==> config.mk <==
export PLATFORM = asap7
export DESIGN_NAME = id_ex_issue
export DESIGN_NICKNAME = d
export VERILOG_FILES = /design/src/rtl/id_ex_issue.sv
export SDC_FILE = /design/constraint.sdc
export NUM_CORES = 1
export LEC_CHECK = 0
export BUFFER_PORTS_ARGS = -buffer_cell BUFx2_ASAP7_75t_R
export CAP_MARGIN = 25
export CORE_MARGIN = 0.75
export CORE_UTILIZATION = 53
export CORNER = TC
export DETAILED_ROUTE_END_ITERATION = 16
export PLACE_DENSITY = 0.83
export SETUP_SLACK_MARGIN = 15.0
export SLEW_MARGIN = 25
export SYNTH_ARGS = -nofsm -noshare
export SYNTH_HDL_FRONTEND = slang
export SYNTH_SLANG_ARGS = --single-unit
==> constraint.sdc <==
# times in ps, capacitances in fF
create_clock -name clk -period 420 [get_ports clk]
set_input_delay 84 -clock clk [delete_from_list [all_inputs] [get_ports clk]]
set_output_delay 84 -clock clk [all_outputs]
set_load 0.5 [all_outputs]
==> src/rtl/id_ex_issue.sv <==
// id_ex_issue: decode-and-issue stage between IF/ID and the EX-stage ALU.
// Decodes ir_id, forwards rs/rt from EX and MEM, selects the immediate form,
// detects load-use hazards and registers the ALU operands plus writeback and
// store metadata.
// Ports:
//   clk, rst_n                       clock, async active-low reset
//   ir_id, valid_id                  instruction in IF/ID and its valid flag
//   rf_rdata1, rf_rdata2             register-file data for rs / rt
//   alu_out, over_flow               result and overflow of the EX instruction
//   mem_wen, mem_waddr, mem_wdata    pending write of the MEM instruction
//   hold, flush                      downstream stall / kill ID instruction
//   alu_a, alu_b, ir_ex              registered ALU operands and instruction
//   ex_wen, ex_waddr, ex_is_load     EX destination and load flag
//   ex_store_data                    forwarded rt value for SW
//   stall_id                         combinational IF/ID hold request
module id_ex_issue (
    input  logic        clk,
    input  logic        rst_n,
    input  logic [31:0] ir_id,
    input  logic        valid_id,
    input  logic [31:0] rf_rdata1,
    input  logic [31:0] rf_rdata2,
    input  logic [31:0] alu_out,
    input  logic        over_flow,
    input  logic        mem_wen,
    input  logic [4:0]  mem_waddr,
    input  logic [31:0] mem_wdata,
    input  logic        hold,
    input  logic        flush,
    output logic [31:0] alu_a,
    output logic [31:0] alu_b,
    output logic [31:0] ir_ex,
    output logic        ex_wen,
    output logic [4:0]  ex_waddr,
    output logic        ex_is_load,
    output logic [31:0] ex_store_data,
    output logic        stall_id
);

    localparam int unsigned DW = 32;
    localparam int unsigned RW = 5;

    localparam logic [5:0] OP_RTYPE = 6'h00;
    localparam logic [5:0] OP_ADDI  = 6'h08;
    localparam logic [5:0] OP_SLTI  = 6'h0A;
    localparam logic [5:0] OP_ANDI  = 6'h0C;
    localparam logic [5:0] OP_ORI   = 6'h0D;
    localparam logic [5:0] OP_XORI  = 6'h0E;
    localparam logic [5:0] OP_LUI   = 6'h0F;
    localparam logic [5:0] OP_LW    = 6'h23;
    localparam logic [5:0] OP_SW    = 6'h2B;

    localparam logic [5:0] FN_SLL  = 6'h00;
    localparam logic [5:0] FN_SRL  = 6'h02;
    localparam logic [5:0] FN_SRA  = 6'h03;
    localparam logic [5:0] FN_SLLV = 6'h04;
    localparam logic [5:0] FN_SRLV = 6'h06;
    localparam logic [5:0] FN_SRAV = 6'h07;
    localparam logic [5:0] FN_ADD  = 6'h20;
    localparam logic [5:0] FN_ADDU = 6'h21;
    localparam logic [5:0] FN_SUB  = 6'h22;
    localparam logic [5:0] FN_SUBU = 6'h23;
    localparam logic [5:0] FN_AND  = 6'h24;
    localparam logic [5:0] FN_OR   = 6'h25;
    localparam logic [5:0] FN_XOR  = 6'h26;
    localparam logic [5:0] FN_NOR  = 6'h27;
    localparam logic [5:0] FN_SLT  = 6'h2A;
    localparam logic [5:0] FN_SLTU = 6'h2B;

    // EX register
    logic [DW-1:0] alu_a_q, alu_a_d;
    logic [DW-1:0] alu_b_q, alu_b_d;
    logic [DW-1:0] ir_ex_q, ir_ex_d;
    logic          ex_wen_q, ex_wen_d;
    logic [RW-1:0] ex_waddr_q, ex_waddr_d;
    logic          ex_is_load_q, ex_is_load_d;
    logic [DW-1:0] ex_store_data_q, ex_store_data_d;

    // Decode results
    logic [5:0]    opcode, funct;
    logic [RW-1:0] rs, rt, rd, dest;
    logic          legal, use_rs, use_rt, a_zero, b_imm, imm_sext, is_load, is_store;
    logic [DW-1:0] imm_ext, rs_fwd, rt_fwd;
    logic          ex_fwd_ok, hazard, stall_c;

    // Forwarding priority: $0, then EX (not loads, not overflowed), then MEM, then RF
    function automatic logic [DW-1:0] fwd_sel(
        input logic [RW-1:0] r,
        input logic [DW-1:0] rf,
        input logic          ex_ok,
        input logic [RW-1:0] ex_addr,
        input logic [DW-1:0] ex_data,
        input logic          m_wen,
        input logic [RW-1:0] m_addr,
        input logic [DW-1:0] m_data
    );
        logic [DW-1:0] v;
        if (r == '0) begin
            v = '0;
        end else if (ex_ok && (ex_addr == r)) begin
            v = ex_data;
        end else if (m_wen && (m_addr == r)) begin
            v = m_data;
        end else begin
            v = rf;
        end
        return v;
    endfunction

    // Instruction decode
    always_comb begin
        opcode   = ir_id[31:26];
        funct    = ir_id[5:0];
        rs       = ir_id[25:21];
        rt       = ir_id[20:16];
        rd       = ir_id[15:11];
        legal    = 1'b0;
        use_rs   = 1'b0;
        use_rt   = 1'b0;
        dest     = '0;
        a_zero   = 1'b0;
        b_imm    = 1'b0;
        imm_sext = 1'b0;
        is_load  = 1'b0;
        is_store = 1'b0;
        case (opcode)
            OP_RTYPE: begin
                case (funct)
                    FN_SLL, FN_SRL, FN_SRA: begin
                        legal  = 1'b1;
                        use_rt = 1'b1;
                        a_zero = 1'b1;
                        dest   = rd;
                    end
                    FN_SLLV, FN_SRLV, FN_SRAV, FN_ADD, FN_ADDU, FN_SUB, FN_SUBU,
                    FN_AND, FN_OR, FN_XOR, FN_NOR, FN_SLT, FN_SLTU: begin
                        legal  = 1'b1;
                        use_rs = 1'b1;
                        use_rt = 1'b1;
                        dest   = rd;
                    end
                    default: ;  // JR and unsupported functs issue as bubbles
                endcase
            end
            OP_ADDI, OP_SLTI: begin
                legal    = 1'b1;
                use_rs   = 1'b1;
                dest     = rt;
                b_imm    = 1'b1;
                imm_sext = 1'b1;
            end
            OP_ANDI, OP_ORI, OP_XORI: begin
                legal  = 1'b1;
                use_rs = 1'b1;
                dest   = rt;
                b_imm  = 1'b1;
            end
            OP_LUI: begin
                legal  = 1'b1;
                a_zero = 1'b1;
                dest   = rt;
                b_imm  = 1'b1;
            end
            OP_LW: begin
                legal    = 1'b1;
                use_rs   = 1'b1;
                dest     = rt;
                b_imm    = 1'b1;
                imm_sext = 1'b1;
                is_load  = 1'b1;
            end
            OP_SW: begin
                legal    = 1'b1;
                use_rs   = 1'b1;
                use_rt   = 1'b1;
                b_imm    = 1'b1;
                imm_sext = 1'b1;
                is_store = 1'b1;
            end
            default: ;
        endcase
        imm_ext = imm_sext ? {{16{ir_id[15]}}, ir_id[15:0]} : {16'h0000, ir_id[15:0]};
    end

    // Operand forwarding and load-use detection
    always_comb begin
        ex_fwd_ok = ex_wen_q && !ex_is_load_q && !over_flow;
        rs_fwd = fwd_sel(rs, rf_rdata1, ex_fwd_ok, ex_waddr_q, alu_out,
                         mem_wen, mem_waddr, mem_wdata);
        rt_fwd = fwd_sel(rt, rf_rdata2, ex_fwd_ok, ex_waddr_q, alu_out,
                         mem_wen, mem_waddr, mem_wdata);
        hazard = valid_id && ex_is_load_q && ex_wen_q &&
                 ((use_rs && (rs != '0) && (rs == ex_waddr_q)) ||
                  (use_rt && (rt != '0) && (rt == ex_waddr_q)));
        stall_c = hold || (hazard && !flush);
    end

    // EX register next state: hold, else bubble, else issue
    always_comb begin
        alu_a_d         = alu_a_q;
        alu_b_d         = alu_b_q;
        ir_ex_d         = ir_ex_q;
        ex_wen_d        = ex_wen_q;
        ex_waddr_d      = ex_waddr_q;
        ex_is_load_d    = ex_is_load_q;
        ex_store_data_d = ex_store_data_q;
        if (!hold) begin
            if (flush || hazard || !valid_id || !legal) begin
                alu_a_d         = '0;
                alu_b_d         = '0;
                ir_ex_d         = '0;
                ex_wen_d        = 1'b0;
                ex_waddr_d      = '0;
                ex_is_load_d    = 1'b0;
                ex_store_data_d = '0;
            end else begin
                alu_a_d         = a_zero ? '0 : rs_fwd;
                alu_b_d         = b_imm ? imm_ext : rt_fwd;
                ir_ex_d         = ir_id;
                ex_wen_d        = (dest != '0);
                ex_waddr_d      = dest;
                ex_is_load_d    = is_load;
                ex_store_data_d = is_store ? rt_fwd : '0;
            end
        end
    end

    always_ff @(posedge clk or negedge rst_n) begin
        if (!rst_n) begin
            alu_a_q         <= '0;
            alu_b_q         <= '0;
            ir_ex_q         <= '0;
            ex_wen_q        <= 1'b0;
            ex_waddr_q      <= '0;
            ex_is_load_q    <= 1'b0;
            ex_store_data_q <= '0;
        end else begin
            alu_a_q         <= alu_a_d;
            alu_b_q         <= alu_b_d;
            ir_ex_q         <= ir_ex_d;
            ex_wen_q        <= ex_wen_d;
            ex_waddr_q      <= ex_waddr_d;
            ex_is_load_q    <= ex_is_load_d;
            ex_store_data_q <= ex_store_data_d;
        end
    end

    assign alu_a         = alu_a_q;
    assign alu_b         = alu_b_q;
    assign ir_ex         = ir_ex_q;
    assign ex_wen        = ex_wen_q;
    assign ex_waddr      = ex_waddr_q;
    assign ex_is_load    = ex_is_load_q;
    assign ex_store_data = ex_store_data_q;
    assign stall_id      = stall_c;

endmodule

==> asap7_excerpts/config.mk <==
# Some lines of asap7/config.mk
# A value set with ?= is a default, which the design's own settings replace.
export DONT_USE_CELLS          = *x1p*_ASAP7* *xp*_ASAP7*
export DONT_USE_CELLS          += SDF* ICG*
export IO_PLACER_H             ?= M4
export IO_PLACER_V             ?= M5
export PLACE_DENSITY ?= 0.60
export MIN_ROUTING_LAYER       ?= M2
export MIN_CLK_ROUTING_LAYER   ?= M4
export MAX_ROUTING_LAYER       ?= M7
==> asap7_excerpts/tech.lef <==
# Some lines of asap7/lef/asap7_tech_1x_201209.lef
LAYER M2
  TYPE ROUTING ;
  DIRECTION HORIZONTAL ;
  WIDTH 0.018 ;
  PITCH 0.045 0.036 ;
END M2
LAYER M3
  TYPE ROUTING ;
  DIRECTION VERTICAL ;
  PITCH 0.036 ;
  WIDTH 0.018 ;
END M3
LAYER M4
  TYPE ROUTING ;
  DIRECTION HORIZONTAL ;
  PITCH 0.048 ;
  WIDTH 0.024 ;
END M4
LAYER M5
  TYPE ROUTING ;
  DIRECTION VERTICAL ;
  PITCH 0.048 ;
  WIDTH 0.024 ;
END M5
LAYER M6
  TYPE ROUTING ;
  DIRECTION HORIZONTAL ;
  PITCH 0.064 ;
  WIDTH 0.032 ;
END M6
LAYER M7
  TYPE ROUTING ;
  DIRECTION VERTICAL ;
  PITCH 0.064 ;
  WIDTH 0.032 ;
  TYPE ROUTING ;
  DIRECTION VERTICAL ;
END M7
# Some lines of asap7/lef/asap7sc7p5t_28_R_1x_220121a.lef
SITE asap7sc7p5t
  CLASS CORE ;
  SIZE 0.054 BY 0.270 ;
END asap7sc7p5t
==> asap7_excerpts/setRC.tcl <==
# Some lines of asap7/setRC.tcl
# Resistance in kohm and capacitance in fF, per um of wire. Final timing uses extracted values instead.
set_layer_rc -layer M2 -resistance 4.62311E-02 -capacitance 1.84542E-01
set_layer_rc -layer M3 -resistance 3.63251E-02 -capacitance 1.53955E-01
set_layer_rc -layer M4 -resistance 2.03083E-02 -capacitance 1.89434E-01
set_layer_rc -layer M5 -resistance 1.93005E-02 -capacitance 1.71593E-01
set_layer_rc -layer M6 -resistance 1.18619E-02 -capacitance 1.76146E-01
set_layer_rc -layer M7 -resistance 1.25311E-02 -capacitance 1.47030E-01
set_wire_rc -signal -resistance 3.23151E-02 -capacitance 1.73323E-01
set_wire_rc -clock -resistance 5.13971E-02 -capacitance 1.44549E-01
==> asap7_excerpts/cells.lib <==
/* An excerpt, not the whole library; the values are those that the flow read. It holds, for a
   selection of cell families, the type with the most instances after synthesis (run 1). Some cells
   of the worst setup path after layout (run 1) are included. Delay tables are given for some arcs
   of that path, cut to the rows and columns near its slews and loads. Further tables are examples,
   with their first few index points only. All files have the units and conditions of the first.
   Other cells, attributes and tables are omitted. */
/* asap7/lib/NLDM/asap7sc7p5t_AO_RVT_TT_nldm_211120.lib.gz */
library (asap7sc7p5t_AO_RVT_TT_nldm_211120) {
  delay_model : table_lookup;
  capacitive_load_unit (1,ff);
  leakage_power_unit : "1pW";
  time_unit : "1ps";
  voltage_unit : "1V";
  input_threshold_pct_fall : 50;
  input_threshold_pct_rise : 50;
  nom_temperature : 25;
  nom_voltage : 0.7;
  output_threshold_pct_fall : 50;
  output_threshold_pct_rise : 50;
  slew_lower_threshold_pct_fall : 10;
  slew_lower_threshold_pct_rise : 10;
  slew_upper_threshold_pct_fall : 90;
  slew_upper_threshold_pct_rise : 90;
  operating_conditions (PVT_0P7V_25C) {
    process : 1;
    temperature : 25;
    voltage : 0.7;
  }
  lu_table_template (delay_template_7x7_x1) {
    variable_1 : input_net_transition;
    variable_2 : total_output_net_capacitance;
  }
  power_lut_template (power_template_7x7_x1) {
    variable_1 : input_transition_time;
    variable_2 : total_output_net_capacitance;
  }
  cell (AO21x1_ASAP7_75t_R) {
    area : 0.08748;
    pin (Y) {
      direction : output;
      function : "(A1 * A2) + (B)";
      timing () {
        related_pin : "A1";
        timing_sense : positive_unate;
        timing_type : combinational;
        cell_fall (delay_template_7x7_x1) {
          index_1 ("5, 10, 20");
          index_2 ("0.72, 1.44");
          values ( \
            "19.7031, 22.7409", \
            "21.1685, 24.2102", \
            "24.4273, 27.4572" \
          );
        }
      }
    }
    pin (A1) {
      direction : input;
      capacitance : 0.556025;
    }
    pin (A2) {
      direction : input;
      capacitance : 0.57002;
    }
    pin (B) {
      direction : input;
      capacitance : 0.570737;
    }
  }
  cell (AO32x1_ASAP7_75t_R) {
    area : 0.11664;
    leakage_power () {
      value : 118.948;
    }
    pin (Y) {
      direction : output;
      function : "(A1 * A2 * A3) + (B1 * B2)";
      internal_power () {
        related_pin : "B2";
        when : "(!A1 * !A2 * !A3 * B1)";
        rise_power (power_template_7x7_x1) {
          index_1 ("5, 10");
          index_2 ("0.72, 1.44");
          values ( \
            "0.102733, 0.106459", \
            "0.100209, 0.103892" \
          );
        }
      }
    }
    pin (A1) {
      direction : input;
      capacitance : 0.502399;
    }
    pin (A2) {
      direction : input;
      capacitance : 0.416872;
    }
    pin (A3) {
      direction : input;
      capacitance : 0.465327;
    }
    pin (B1) {
      direction : input;
      capacitance : 0.443051;
    }
    pin (B2) {
      direction : input;
      capacitance : 0.401133;
    }
  }
}
/* asap7/lib/NLDM/asap7sc7p5t_INVBUF_RVT_TT_nldm_220122.lib.gz */
library (asap7sc7p5t_INVBUF_RVT_TT_nldm_211120) {
  lu_table_template (delay_template_7x7_x1) {
    variable_1 : input_net_transition;
    variable_2 : total_output_net_capacitance;
  }
  cell (BUFx3_ASAP7_75t_R) {
    area : 0.08748;
    pin (Y) {
      direction : output;
      function : "A";
      timing () {
        related_pin : "A";
        timing_sense : positive_unate;
        timing_type : combinational;
        cell_rise (delay_template_7x7_x1) {
          index_1 ("20, 40");
          index_2 ("1.44, 2.88");
          values ( \
            "20.3993, 22.7706", \
            "25.6271, 28.069" \
          );
        }
      }
    }
    pin (A) {
      direction : input;
      capacitance : 0.62959;
    }
  }
  cell (INVx1_ASAP7_75t_R) {
    area : 0.04374;
    leakage_power () {
      value : 51.1588;
    }
    pin (Y) {
      direction : output;
      function : "!A";
    }
    pin (A) {
      direction : input;
      capacitance : 0.619928;
    }
  }
}
/* asap7/lib/NLDM/asap7sc7p5t_OA_RVT_TT_nldm_211120.lib.gz */
library (asap7sc7p5t_OA_RVT_TT_nldm_211120) {
  cell (OA211x2_ASAP7_75t_R) {
    area : 0.11664;
    leakage_power () {
      value : 158.446;
    }
    pin (Y) {
      direction : output;
      function : "(A1 * B * C) + (A2 * B * C)";
    }
    pin (A1) {
      direction : input;
      capacitance : 0.488092;
    }
    pin (A2) {
      direction : input;
      capacitance : 0.516908;
    }
    pin (B) {
      direction : input;
      capacitance : 0.393812;
    }
    pin (C) {
      direction : input;
      capacitance : 0.404454;
    }
  }
}
/* asap7/lib/NLDM/asap7sc7p5t_SEQ_RVT_TT_nldm_220123.lib */
library (asap7sc7p5t_SEQ_RVT_TT_nldm_220123) {
  lu_table_template (delay_template_7x7) {
    variable_1 : input_net_transition;
    variable_2 : total_output_net_capacitance;
  }
  power_lut_template (passive_power_template_7x1) {
    variable_1 : input_transition_time;
  }
  cell (DFFASRHQNx1_ASAP7_75t_R) {
    area : 0.37908;
    leakage_power () {
      value : 288.555;
    }
    pin (QN) {
      direction : output;
      function : "IQN";
      timing () {
        related_pin : "CLK";
        timing_sense : non_unate;
        timing_type : rising_edge;
        cell_rise (delay_template_7x7) {
          index_1 ("10, 20");
          index_2 ("1.44, 2.88");
          values ( \
            "58.1956, 66.7304", \
            "61.5683, 70.0939" \
          );
        }
      }
    }
    pin (CLK) {
      direction : input;
      capacitance : 0.462899;
      internal_power () {
        when : "(!D * !RESETN * !SETN * !QN)";
        rise_power (passive_power_template_7x1) {
          index_1 ("5, 10, 20");
          values ( \
            "0.267014, 0.264108, 0.259228" \
          );
        }
      }
    }
    pin (D) {
      direction : input;
      capacitance : 0.561679;
    }
    pin (RESETN) {
      direction : input;
      capacitance : 0.73979;
    }
    pin (SETN) {
      direction : input;
      capacitance : 1.07945;
    }
    ff (IQN,IQNN) {
      clear : "!SETN";
      clocked_on : "CLK";
      next_state : "!D";
      preset : "!RESETN";
    }
  }
}
/* asap7/lib/NLDM/asap7sc7p5t_SIMPLE_RVT_TT_nldm_211120.lib.gz */
library (asap7sc7p5t_SIMPLE_RVT_TT_nldm_211120) {
  lu_table_template (delay_template_7x7_x1) {
    variable_1 : input_net_transition;
    variable_2 : total_output_net_capacitance;
  }
  cell (AND2x2_ASAP7_75t_R) {
    area : 0.08748;
    leakage_power () {
      value : 149.786;
    }
    pin (Y) {
      direction : output;
      function : "(A * B)";
    }
    pin (A) {
      direction : input;
      capacitance : 0.483326;
    }
    pin (B) {
      direction : input;
      capacitance : 0.526322;
    }
  }
  cell (NAND2x1_ASAP7_75t_R) {
    area : 0.08748;
    pin (Y) {
      direction : output;
      function : "(!A) + (!B)";
      timing () {
        related_pin : "B";
        timing_sense : negative_unate;
        timing_type : combinational;
        cell_rise (delay_template_7x7_x1) {
          index_1 ("10, 20");
          index_2 ("0.72, 1.44, 2.88");
          values ( \
            "10.162, 13.1686, 19.0423", \
            "13.3084, 16.7799, 22.6515" \
          );
        }
      }
    }
    pin (A) {
      direction : input;
      capacitance : 0.990183;
    }
    pin (B) {
      direction : input;
      capacitance : 0.990331;
    }
  }
  cell (NOR3x2_ASAP7_75t_R) {
    area : 0.2916;
    pin (Y) {
      direction : output;
      function : "(!A * !B * !C)";
      timing () {
        related_pin : "A";
        timing_sense : negative_unate;
        timing_type : combinational;
        cell_rise (delay_template_7x7_x1) {
          index_1 ("10, 20, 40");
          index_2 ("1.44, 2.88");
          values ( \
            "10.735, 13.7365", \
            "13.273, 16.7221", \
            "16.3687, 20.843" \
          );
        }
      }
    }
    pin (A) {
      direction : input;
      capacitance : 2.66285;
    }
    pin (B) {
      direction : input;
      capacitance : 2.60414;
    }
    pin (C) {
      direction : input;
      capacitance : 2.40228;
    }
  }
  cell (OR5x1_ASAP7_75t_R) {
    area : 0.11664;
    pin (Y) {
      direction : output;
      function : "(A) + (B) + (C) + (D) + (E)";
      timing () {
        related_pin : "D";
        timing_sense : positive_unate;
        timing_type : combinational;
        cell_fall (delay_template_7x7_x1) {
          index_1 ("5, 10, 20");
          index_2 ("2.88, 5.76, 11.52");
          values ( \
            "56.4954, 68.3549, 88.8618", \
            "57.6235, 69.4994, 90.048", \
            "59.6515, 71.5095, 92.0576" \
          );
        }
      }
    }
    pin (A) {
      direction : input;
      capacitance : 0.516661;
    }
    pin (B) {
      direction : input;
      capacitance : 0.469667;
    }
    pin (C) {
      direction : input;
      capacitance : 0.468006;
    }
    pin (D) {
      direction : input;
      capacitance : 0.468636;
    }
    pin (E) {
      direction : input;
      capacitance : 0.505944;
    }
  }
}
======== The excerpt's cells in the synthesized netlist (run 1) ========
instances and area
  library cell      number  area of all instances (sq um)
  INVx1             151     6.605
  DFFASRHQNx1       134     50.797
  AO32x1            68      7.932
  OA211x2           68      7.932
  AND2x2            67      5.861
  AO21x1            50      4.374
  NAND2x1           38      3.324
  BUFx3             7       0.612
  OR5x1             6       0.700
  NOR3x2            1       0.292
  other types (24)  290     30.997
  total             880     119.425

======== Slew, load and delay along the final worst setup path (run 1) ========
Extracted parasitics: loads include the wires, and delays are computed at the effective capacitance, not at the whole load.
launch
  path kind ............................... flip-flop to output port
  launch clock arrival .................... 83.6 ps
arcs
  library cell  arc        edge in and out  input wire delay (ps)  slew at the input (ps)  fanout  load (fF)  arc delay (ps)  arrival at the output (ps)
  DFFASRHQNx1   CLK -> QN  rise -> rise     0.0                    15.7                    2       1.76       62.0            145.6
  BUFx3         A -> Y     rise -> rise     0.0                    29.4                    2       1.85       23.5            169.1
  XNOR2x2       A -> Y     rise -> fall     0.1                    10.5                    1       0.58       33.4            202.7
  OR5x1         D -> Y     fall -> fall     0.0                    9.0                     2       3.86       61.1            263.9
  NOR3x2        A -> Y     fall -> rise     0.6                    39.9                    1       1.43       16.3            280.8
  OAI21x1       B -> Y     rise -> fall     0.1                    21.6                    2       1.52       15.6            296.5
  AO21x1        A1 -> Y    fall -> fall     0.2                    17.3                    1       1.21       25.6            322.2
  NAND2x1       B -> Y     fall -> rise     0.1                    13.2                    1       1.44       14.2            336.5
  BUFx3         A -> Y     rise -> rise     0.3                    24.1                    1       0.62       20.1            356.9
at the end point
  data arrival time ....................... 357.0 ps
  data required time ...................... 336.0 ps
  setup slack ............................. -21.0 ps

==> impl.org, run 1 <==
** Run status
- The flow ran to the end, but the final reports show violations.
- Violations in the final reports :: setup timing

** Synthesis
- For this run, the number of Yosys warnings is 1.
- Dominant synthesized flop cell :: DFFASRHQNx1_ASAP7_75t_R
- The synthesized netlist contains 34 unique library cells.
- Leading cell types by total area after synthesis :: DFFASRHQNx1_ASAP7_75t_R 43%, AO32x1_ASAP7_75t_R 6.6%, OA211x2_ASAP7_75t_R 6.6%
- Share of the synthesized area in compound gates (AO/OA/AOI/OAI) :: 0.296
- Portion of synthesized cell area occupied by the leading cell type :: 0.425
- Of the total synthesized cell area, the portion taken by AND, OR, NAND and NOR gates is 0.153.
- Of the total synthesized cell area, the portion taken by XOR and XNOR cells is 0.0190.
- The cell area that synthesis handed to floorplanning was 119 µm².
- Top-count cell post-synth :: INVx1_ASAP7_75t_R
- Cells after Synth :: 880
- In this run, synthesis produced a sequential element count of 134.
- In this run the mean area of a mapped cell was 0.136 µm².
- Counting instances in the post-synthesis netlist gives the leading cell types as 151 x INVx1_ASAP7_75t_R, 134 x DFFASRHQNx1_ASAP7_75t_R, 68 x AO32x1_ASAP7_75t_R, 68 x OA211x2_ASAP7_75t_R, 67 x AND2x2_ASAP7_75t_R.
- Adder and majority cell fraction of the synthesized area :: 0
- Post-synth top area cell :: DFFASRHQNx1_ASAP7_75t_R
- In the synthesized netlist the async set-or-reset flop fraction comes to 1.00.
- Dominant combinational cell family by area after synthesis :: compound AO/OA/AOI/OAI gates
- Part of the Yosys area used for sequential elements :: 0.425

** STA
- Dividing the final minimum period by the clock period gives 1.05.
- On the final layout, the worst clock skew is 5.65 ps.
- Based on the critical path, the design can be clocked at up to 2270 MHz.
- Setup repair after global routing could not meet its margin everywhere.
- Counting I/O delays and the setup requirement, the final critical path takes 441 ps.
- On the final layout, the worst hold slack is 9.47 ps.
- For the pin with the worst max-slew slack, the measured transition is 152 ps.
- Final slew viol count :: 0
- Number of endpoints failing setup at the final stage :: 1
- Across all setup checks in the final design, the least slack found is -21.0 ps.
- The worst pin sits at a relative slew slack of 0.526.
- Final Hold Viols :: 0
- Summed over all failing endpoints, the final setup total negative slack is -21.0 ps.

** Setup path
- Data arrives at the worst endpoint at 357 ps.
- In this run the number of cells on the critical path is 8.
- Crit path kind :: flip-flop to output pin
- Start point of the critical path :: ex_waddr[3]$_DFFE_PN0N_
- The startpoint identified for the worst register-to-register timing path is ex_waddr[3]$_DFFE_PN0N_.
- Required time reported for the critical path endpoint :: 336 ps
- Worst path top cell family by delay :: simple AND/OR/NAND/NOR gates
- Worst Setup Start Kind :: flip-flop
- The number of cells on the worst reg-to-reg path is 8.
- Cell repeated most along the worst path :: BUFx3_ASAP7_75t_R
- In this run the worst setup path terminates at stall_id.
- Among all stages on the critical path, the largest delay is contributed by DFFASRHQNx1_ASAP7_75t_R.
- For this run, the slowest stage of the critical path takes 62 ps.
- In this run the register-to-register setup slack is 32 ps.
- Peak fanout along the critical path :: 2
- Element type at the critical path end :: output pin
- End of the worst register-to-register path :: alu_b[25]$_DFFE_PN0N_
- The critical path contains buffers and inverters numbering 2 combined.
- Traced cell by cell, the critical path runs through BUFx3, XNOR2x2, OR5x1, NOR3x2, OAI21x1, AO21x1, NAND2x1, BUFx3.

** Drt
- The pre-antenna-repair detailed-routing pass consisted of 4 iterations.
- After detailed routing, the M4 layer carries 599 µm of wire.
- Routed wire length on M3 :: 1560 µm
- The detailed router put a total of 1090 µm of wire on M2.
- The final route contains 10800 vias.
- Final WL :: 3470 µm
- Average routed wire per standard cell :: 2.45 µm
- Number of routed nets with antenna violations :: 0
- 1st-iter DRT viols :: 349
- Number of remaining DRC errors :: 0
- Routed vias/inst :: 7.62

** GRT
- Maximum number of pins on one net before global-route repair :: 84
- Number of global-route vias before repair :: 9763
- Summed over all layers, the global routing overflow is 0.
- Global-route wire length before repair :: 5160 µm
- GRT Overall Usage :: 0.153

** Place
- Half-perimeter wire length after detailed placement :: 2610 µm
- Number of buffers added on ports :: 306
- Worst-case setup slack after placement :: 18.9 ps
- Area after DPL :: 148 µm²
- The congestion estimate from routability-driven global placement came to 0.610.

** Final layout
- Relative to the synthesized area, the layout overhead comes to 28.3%.
- At the end of the flow the core is filled with cells to 0.690.
- Share of final-layout standard cells stronger than drive strength 1 :: 0.473
- Net count of the finished layout :: 1468
- Summed area of non-filler cells in the final layout :: 153 µm²
- Number of antenna repair diodes :: 0

** Clock network
- Clock latency on the worst-skew pair, taken at its later pin, is 84 ps.
- Buffer cell driving the clock tree root :: BUFx4_ASAP7_75t_R
- Clock tree synthesis inserted a total of 17 buffers.
- Post-CTS clock slew at the launch and capture registers of the worst setup and hold paths :: 18 ps
- The clock passes through at most 2 buffers.
- Clock tree from TritonCTS :: built
- Number of clock sinks :: 134
- CTS HTree Levels :: 4
- In this run, post-CTS hold repair placed 0 buffers.

** Power and ir drop
- Maximum vdd ir drop :: 2310 µV
- PD cells :: 5110 nW/µm²
- Standby leakage power :: 116 nW

** Die
- The floorplan step defined a die boundary enclosing 273 µm².
- Standard-cell row count :: 55
- 308 I/O pins were placed.
- From left edge to right edge, the die measures 16.5 µm.
- The floorplan step defined a core boundary enclosing 222 µm².
- The die is 16.5 µm tall.
- The initial utilization of the core area, before any placement, comes to 0.538.

** Worst hold path
- The min-delay analysis places its worst path in the category input port to async pin.

** Run
- Across the run, the number of max-cap violations was 0.
[how the worst min path moves through the flow]
stage                                     to  slack, ps
5_1_grt                ir_ex[23]$_DFFE_PN0N_          9
2_1_floorplan           alu_a[0]$_DFFE_PN0N_         63
3_3_place_gp   ex_store_data[20]$_DFFE_PN0N_         68
3_5_place_dp           alu_a[31]$_DFFE_PN0N_         68
6_report               ir_ex[23]$_DFFE_PN0N_          9
4_1_cts                ir_ex[23]$_DFFE_PN0N_         14
[per-stage QoR]
step                      std cells  total power [W]
after floorplan                1013         0.000349
after global placement         1381         0.000415
after detailed placement       1381         0.000416
after CTS                      1418         0.000782
after global routing           1418         0.000804
final                          1418         0.000783
[report_power, final]
part           switching (W)  total, W  internal (W)  leakage, nW
logic              0.0000855  0.000172     0.0000868         90.0
clock network       0.000170  0.000370      0.000200         7.00
registers         0.00000689  0.000240      0.000233         19.5
[timing repair]
action,CTS,global route
setup buffers,6,0
resized for setup,1,0
cloned,0,0
hold endpoints to repair,0,0
setup endpoints to repair,1,1
pin swaps,5,1
[kinds of logic (layout without fill, tap and decap cells)]
| logic type | after synthesis | count (layout) |
|---|---|---|
| buffers and inverters | 226 | 521 |
| xor gates and xnor gates | 14 | 14 |
| other | 2 | 135 |
| AOI/OAI and AO/OA | 301 | 301 |
| and+or+nand+nor | 203 | 203 |
| DFF | 134 | 134 |
[flip-flops by register name, summed over array words and instances, names as in the netlist]
name	cells
ex_waddr	5
ex_wen	1
alu_b	32
alu_a	32
ex_is_load	1
ir_ex	31
ex_store_data	32
[layer usage]
metal	part of all wire	global-route usage
M4	0.17	0.0663
M2	0.32	0.353
M5	0.062	0.0527
M3	0.45	0.288
M7	0	0
M6	0	0
[cells in the final DEF, fill, tap and decap left out, drive strengths merged]
cell	count
AND2	67
AND3	6
AND4	4
AND5	1
AO21	51
AO22	42
AO221	32
AO32	68
AOI211	1
AOI22	1
BUF	358
CKINVDC	1
DFFASRHQN	134
INV	162
NAND2	38
NOR2	6
NOR3	1
OA21	34
OA211	68
OA222	1
OAI21	2
OAI22	1
OR2	34
OR3	37
OR4	3
OR5	6
TIEHI	134
TIELO	1
XNOR2	14
[cell type report]
class	instances	area [µm²]
multi-input combinational	518	55.9
timing repair buffer	339	25.7
tie	135	5.90
tap	110	3.21
clock buffer	19	3.75
sequential	134	50.8
inverter	151	6.60
clock inverter	12	1.37
fill	1257	68.9
No activity file was read; power rests on OpenSTA's default activity.
==> run 2, diff against run 1 <==
clock period = 430 ps   (was 420 ps; I/O delays follow)
==> run 2 against run 1 <==
  * Critical path type unchanged
  * Critical path depth unchanged
  * First-iteration DRC count up 31%
  * Sequential share of layout area down 0.079 points
  * Register-to-register slack better by 9 ps
  * Largest cell class unchanged
  * The flow still finishes with violations (setup timing)
==> impl.org, run 2 (synthesis results as in run 1) <==
** Clock network
- Hold bufs inserted after CTS :: 0
- For the worst-skew pair, the clock arrives at the later sink with an insertion delay of 85 ps.
- Clock tree from TritonCTS :: built
- Clock-pin slew was measured on the worst setup and hold paths at 17 ps.
- Buffers inserted during clock tree synthesis total 17.
- Number of clock sinks :: 134
- CTS HTree Levels :: 4
- Maximum buffer depth of the clock tree :: 2
- CTS placed an instance of BUFx4_ASAP7_75t_R at the clock tree root.

** Setup path
- Crit path kind :: flip-flop to output pin
- Number of buffers and inverters on the critical path :: 2
- At the worst endpoint, the arrival time is 360 ps.
- The worst register-to-register path ends at alu_b[26]$_DFFE_PN0N_.
- Cell repeated most along the worst path :: BUFx3_ASAP7_75t_R
- Worst Setup Start Kind :: flip-flop
- The worst register-to-register path begins at ex_waddr[1]$_DFFE_PN0N_.
- Broken down by cell family, the worst path's largest delay share belongs to simple AND/OR/NAND/NOR gates.
- The worst register-to-register path has a setup slack of 41 ps.
- Number of cells on the critical path :: 8
- Peak fanout along the critical path :: 2
- The slowest stage of the critical path is the DFFASRHQNx1_ASAP7_75t_R cell.
- CP Cell Sequence :: BUFx3, AO22x1, OR5x1, NOR3x2, OAI21x1, AO21x1, NAND2x1, BUFx3
- Largest stage delay on the critical path :: 67 ps
- Required time reported for the critical path endpoint :: 344 ps
- For the worst flop-to-flop path, the logic depth is 8.
- The worst setup path is captured at an output pin.

** Die
- The core region is 222 µm².
- Horiz. Die Dim :: 16.5 µm
- Standard-cell row count :: 55
- Number of I/O pins :: 308
- The floorplan step defined a die boundary enclosing 273 µm².
- Die Y-Extent :: 16.5 µm
- The initial utilization of the core area, before any placement, comes to 0.538.

** Run
- Max capacitance violation total :: 0

** GRT
- Global route overflow :: 0
- In the global route stage, M3 resource usage came out at 0.285.
- Entering global routing, the biggest net connects 154 pins.
- After global routing, the most crowded layer is M2.
- Global-route wire length before repair :: 5170 µm
- GRT Overall Usage :: 0.153
- M2 layer usage reported by global route :: 0.366
- Global-route track usage on M4 :: 0.0603
- The number of global-route vias before repair is 9682.

** Power and ir drop
- Of the total power, combinational logic draws 0.216.
- IR analysis of the VDD net gives a maximum drop of 2380 µV.
- Of the total power, the share spent switching nets is 0.329.
- The internal portion of the total power is 0.000526 W.
- PD cells :: 5110 nW/µm²
- Share of power burned in the clock network :: 0.485
- The share of total power dissipated in sequential elements is 0.299.
- The analysis attributes to cell leakage a power of 117 nW.
- Power spent charging and discharging nets :: 0.000258 W

** Final layout
- Leaving out fill and tap cells, the most frequent cell in the layout is BUFx2_ASAP7_75t_R.
- Area added between synthesis and finish :: 28.6%
- Final standard cell utilization of the core :: 0.691
- In the layout the commonest cells are 303 x BUFx2_ASAP7_75t_R, 151 x INVx1_ASAP7_75t_R, 134 x DFFASRHQNx1_ASAP7_75t_R, 134 x TIEHIx1_ASAP7_75t_R.
- Of the cells placed in the final design, the portion with a size suffix greater than 1 is 0.474.
- At the end of the flow, the number of nets in the layout was 1468.
- Number of antenna repair diodes :: 0

** STA
- The worst pin sits at a relative slew slack of 0.302.
- Actual transition at the worst max-transition pin :: 223 ps
- Worst Skew :: 6.15 ps
- Tmin final :: 446 ps
- Share of the clock period used by the worst path :: 1.04
- Number of endpoints failing setup at the final stage :: 1
- Based on the critical path, the design can be clocked at up to 2240 MHz.
- Unrepaired setup endpoints after global routing :: yes
- Setup Total Neg Slack :: -16.4 ps
- Final slew viol count :: 0
- Final Hold Viols :: 0
- Across all setup checks in the final design, the least slack found is -16.4 ps.

** Drt
- Via total after detailed routing :: 10800
- Number of routed nets with antenna violations :: 0
- After detailed routing, the average wire length per cell comes to 2.47 µm.
- The detailed router finished its first iteration with 456 violations.
- Number of remaining DRC errors :: 0
- Router iterations before antenna repair :: 6
- In the routed layout, each cell is associated on average with a via count of 7.64.
- The final layout contains routed wiring with a total length of 3510 µm.

** Place
- Number of buffers added on ports :: 306
- Half-perimeter wire length after detailed placement :: 2570 µm
- GPL Wtd Cong :: 0.609

** Worst hold path
- The worst hold path belongs to the class input port to async pin.

** Run status
- The run finished, with violations left.
- The final reports fail on setup timing.
[run 2: area by class of cell]
type                       instances  area [µm²]
fill                            1231        68.5
sequential                       134        50.8
multi-input combinational        518        55.9
clock inverter                    11        1.27
tap                              110        3.21
inverter                         151        6.60
tie                              135        5.90
clock buffer                      21        4.16
timing repair buffer             339        25.8
[run 2: how the worst max path moves through the flow]
stage,from,endpoint,slack (ps)
finish,ex_waddr[1]$_DFFE_PN0N_,stall_id,-16
global route,ex_waddr[1]$_DFFE_PN0N_,stall_id,-26
CTS,ex_waddr[3]$_DFFE_PN0N_,stall_id,-17
detailed placement,ir_id[20],stall_id,18
global placement,ir_id[20],stall_id,20
floorplan,ir_id[20],stall_id,70
[run 2: metrics by stage]
step                      instance area, µm²  total power, W  cells  hold slack, ps  setup slack (ps)
final                                    154        0.000784   1419            20.6             -16.4
after CTS                                154        0.000782   1419            20.3             -17.1
after floorplan                          125        0.000341   1013            64.8              69.9
after detailed placement                 147        0.000406   1378            68.0              17.8
after global routing                     154        0.000804   1419            15.1             -25.9
after global placement                   147        0.000405   1378            67.7              20.1
[run 2: per-layer routing]
layer  up-vias  wire [µm]
M7           -          0
M6           0          0
M3        1189       1610
M5           2        194
M2        5601       1110
M4         233        598
M1        3814          -
[run 2: what timing repair did]
action                                  in CTS  in global routing
endpoints found under the setup margin       1                  1
gates resized for setup                      1                  0
pin swaps                                    3                  3
endpoints found under the hold margin        0                  0
setup buffers                                9                  0
[run 2: power groups by stage]
stage	Combinational [W]	Sequential [W]	Clock (W)
2_1_floorplan	0.000102	0.000239	0
3_3_place_gp	0.000165	0.000240	0
3_5_place_dp	0.000166	0.000240	0
4_1_cts	0.000167	0.000235	0.000380
5_1_grt	0.000177	0.000235	0.000392
6_report	0.000169	0.000235	0.000381
==> run 3, diff against run 2 <==
CORE_MARGIN = 1   (was 0.75)
SETUP_SLACK_MARGIN = not set   (was 15.0)
==> run 3 against run 2 <==
  * The flow still finishes with violations (setup timing)
  * Clock skew rose by 1.1 ps
  * Clock-buffer cell count fell by 3
  * Critical path depth did not move
  * Core utilization rose by 0.21 points
  * Sequential share of layout area fell by 0.10 points
  * Power fell by 1.7%
  * Hold slack got worse by 6.5 ps
  * Non-clock buffer count rose by 4
  * Critical path type unchanged
==> impl.org, run 3 (synthesis results as in run 1) <==
** Run status
- The run finished, with violations left.
- The final reports fail on setup timing.

** Power and ir drop
- Maximum vdd ir drop :: 2240 µV
- Power spent charging and discharging nets :: 0.000268 W
- Standby leakage power :: 118 nW
- Power spread over the standard cell area amounts to 5010 nW/µm².
- Sw frac :: 0.348
- Of the total power, the clock network draws 0.477.
- The internal power of the cells totals 0.000503 W.
- Share of power burned in registers :: 0.304
- Of the total power, combinational logic draws 0.218.

** Setup path
- Required time reported for the critical path endpoint :: 344 ps
- The signal on the critical path passes through XNOR2x2, OR5x1, OR3x1, INVx1, OAI21x1, AO21x1, NAND2x1, BUFx3.
- Number of buffers and inverters on the critical path :: 2
- At the worst endpoint, the arrival time is 363 ps.
- Largest stage delay on the critical path :: 68 ps
- Grouping stages by cell kind, the critical path spends the most delay in simple AND/OR/NAND/NOR gates.
- Of all nets on the critical path, the largest fanout is 2.
- The slowest stage of the critical path belongs to the cell DFFASRHQNx1_ASAP7_75t_R.
- The worst setup path is captured at an output pin.
- Crit path kind :: flip-flop to output pin
- STA classifies the critical path startpoint as a flip-flop.

** Run
- The tool flagged a number of max-cap violations equal to 0.

** Final layout
- At the end of the flow the core is filled with cells to 0.694.
- After filler insertion, the fill cell instance count of the layout stands at 1210.
- The number of antenna diodes in the final layout is 0.
- From synthesis to final layout, the design area changed by 29.0%.
- Commonest non-fill, non-tap cells in the layout :: 303 x BUFx2_ASAP7_75t_R, 151 x INVx1_ASAP7_75t_R, 134 x DFFASRHQNx1_ASAP7_75t_R, 134 x TIEHIx1_ASAP7_75t_R
- Share of final-layout standard cells stronger than drive strength 1 :: 0.475
- After the last flow step, the layout net total stands at 1472.
- Leaving out fill and tap cells, the most frequent cell in the layout is BUFx2_ASAP7_75t_R.
- Final non-filler cell total :: 1423

** Die
- The floorplan step set the die height to 17.0 µm.
- In this run the horizontal extent of the chip is 17.0 µm.
- Placeable core region :: 222 µm²
- Number of I/O pins :: 308
- The initial utilization of the core area, before any placement, comes to 0.538.
- Floorplan die area :: 289 µm²
- The floorplan has 55 rows.

** Drt
- Via total after detailed routing :: 10900
- After detailed routing, the average wire length per cell comes to 2.51 µm.
- The final layout contains routed wiring with a total length of 3570 µm.
- Number of remaining DRC errors :: 0
- Routed vias/inst :: 7.69
- The detailed router finished its first iteration with 319 violations.
- Number of routed nets with antenna violations :: 0
- Router iterations before antenna repair :: 4

** STA
- Setup ws final :: -19.3 ps
- Setup repair after global routing could not meet its margin everywhere.
- Tmin final :: 449 ps
- Static timing analysis puts the maximum clock frequency at 2230 MHz.
- The final hold violation count came to 0.
- Final slew viol count :: 0
- Number of endpoints failing setup at the final stage :: 1
- Share of the clock period used by the worst path :: 1.04
- For the final database, setup skew stands at 7.26 ps.
- Actual transition at the worst max-transition pin :: 191 ps
- Headroom to the max-slew limit came out at 0.403.

** Place
- GPL Wtd Cong :: 0.588
- Summed over all nets, the half-perimeter wirelength after detailed placement is 2710 µm.
- Number of buffers added on ports :: 306
- After detailed placement, the design holds a cell count of 1379.

** Clock network
- Hold bufs inserted after CTS :: 0
- The H-tree generated during clock tree synthesis spans 4 levels.
- Maximum buffer depth of the clock tree :: 2
- Total clock buffers created by CTS :: 17
- Post-CTS clock slew at the launch and capture registers of the worst setup and hold paths :: 19 ps
- Clock tree synthesis found a total of 134 sinks.
- Source-to-sink clock delay at the later pin of the worst-skew pair :: 86 ps
- Clock tree from TritonCTS :: built
- Buffer cell driving the clock tree root :: BUFx4_ASAP7_75t_R

** GRT
- GRT Overall Usage :: 0.146
- Global route overflow :: 0
- Number of global-route vias before repair :: 9629
- The first global-routing pass estimated 5250 µm of wire.
- Maximum number of pins on one net before global-route repair :: 97

** Worst hold path
- The tightest min-delay check is of the input port to async pin type.
run 3: final timing paths:
| kind | start | end | slack, ps | cells after the start |
|---|---|---|---|---|
| setup / recovery | ex_waddr[1]$_DFFE_PN0N_ | stall_id | -19 | 8 |
| hold / removal | rst_n | alu_b[23]$_DFFE_PN0N_ | 14 | 1 |
| setup reg to reg | ex_waddr[1]$_DFFE_PN0N_ | alu_b[17]$_DFFE_PN0N_ | 33 | 8 |
| hold reg to reg | ex_store_data[0]$_DFFE_PN0N_ | ex_store_data[0]$_DFFE_PN0N_ | 68 | 2 |
| max in group asynchronous | rst_n | ex_store_data[20]$_DFFE_PN0N_ | 273 | 2 |
| min in group clk | ir_id[10] | ir_ex[10]$_DFFE_PN0N_ | 22 | 2 |
run 3: layer usage:
layer  track usage  wire length [µm]  vias to the layer above
M7               0                 0                        -
M6               0                 0                        0
M5          0.0603               247                        0
M4          0.0683               635                      221
M3           0.265              1570                     1208
M2           0.336              1110                     5697
M1               -                 -                     3820
run 3: area by class of cell:
type                       instances  area [µm²]  area share
multi-input combinational        518        55.9       0.363
clock buffer                      18        3.54      0.0230
clock inverter                    14        2.08      0.0135
tie                              135        5.90      0.0383
timing repair buffer             343        26.1       0.169
inverter                         151        6.60      0.0429
sequential                       134        50.8       0.330
tap                              110        3.21      0.0208
run 3: stage by stage:
stage | hold WS, ps | power (W) | TNS (ps) | setup WS, ps | area, µm²
after floorplan | 64.8 | 0.000341 | 0 | 69.9 | 125
after global placement | 67.7 | 0.000405 | 0 | 20.2 | 147
after detailed placement | 68.1 | 0.000406 | 0 | 18.0 | 147
after CTS | 19.6 | 0.000769 | -20.2 | -20.2 | 154
after global routing | 16.3 | 0.000790 | -29.3 | -29.3 | 154
final | 14.1 | 0.000771 | -19.3 | -19.3 | 154
run 3: what timing repair did:
action                                  CTS  global route
pin swaps                                 3             5
hold endpoints to repair                  0             0
setup buffers                             9             3
endpoints found under the setup margin    1             1
resized for setup                         1             1
run 3: power by group through the flow:
stage,sequential [W],clock [W],combinational [W]
floorplan,0.000239,0,0.000102
global placement,0.000240,0,0.000165
detailed placement,0.000240,0,0.000166
CTS,0.000235,0.000368,0.000167
global route,0.000235,0.000379,0.000176
finish,0.000235,0.000368,0.000168
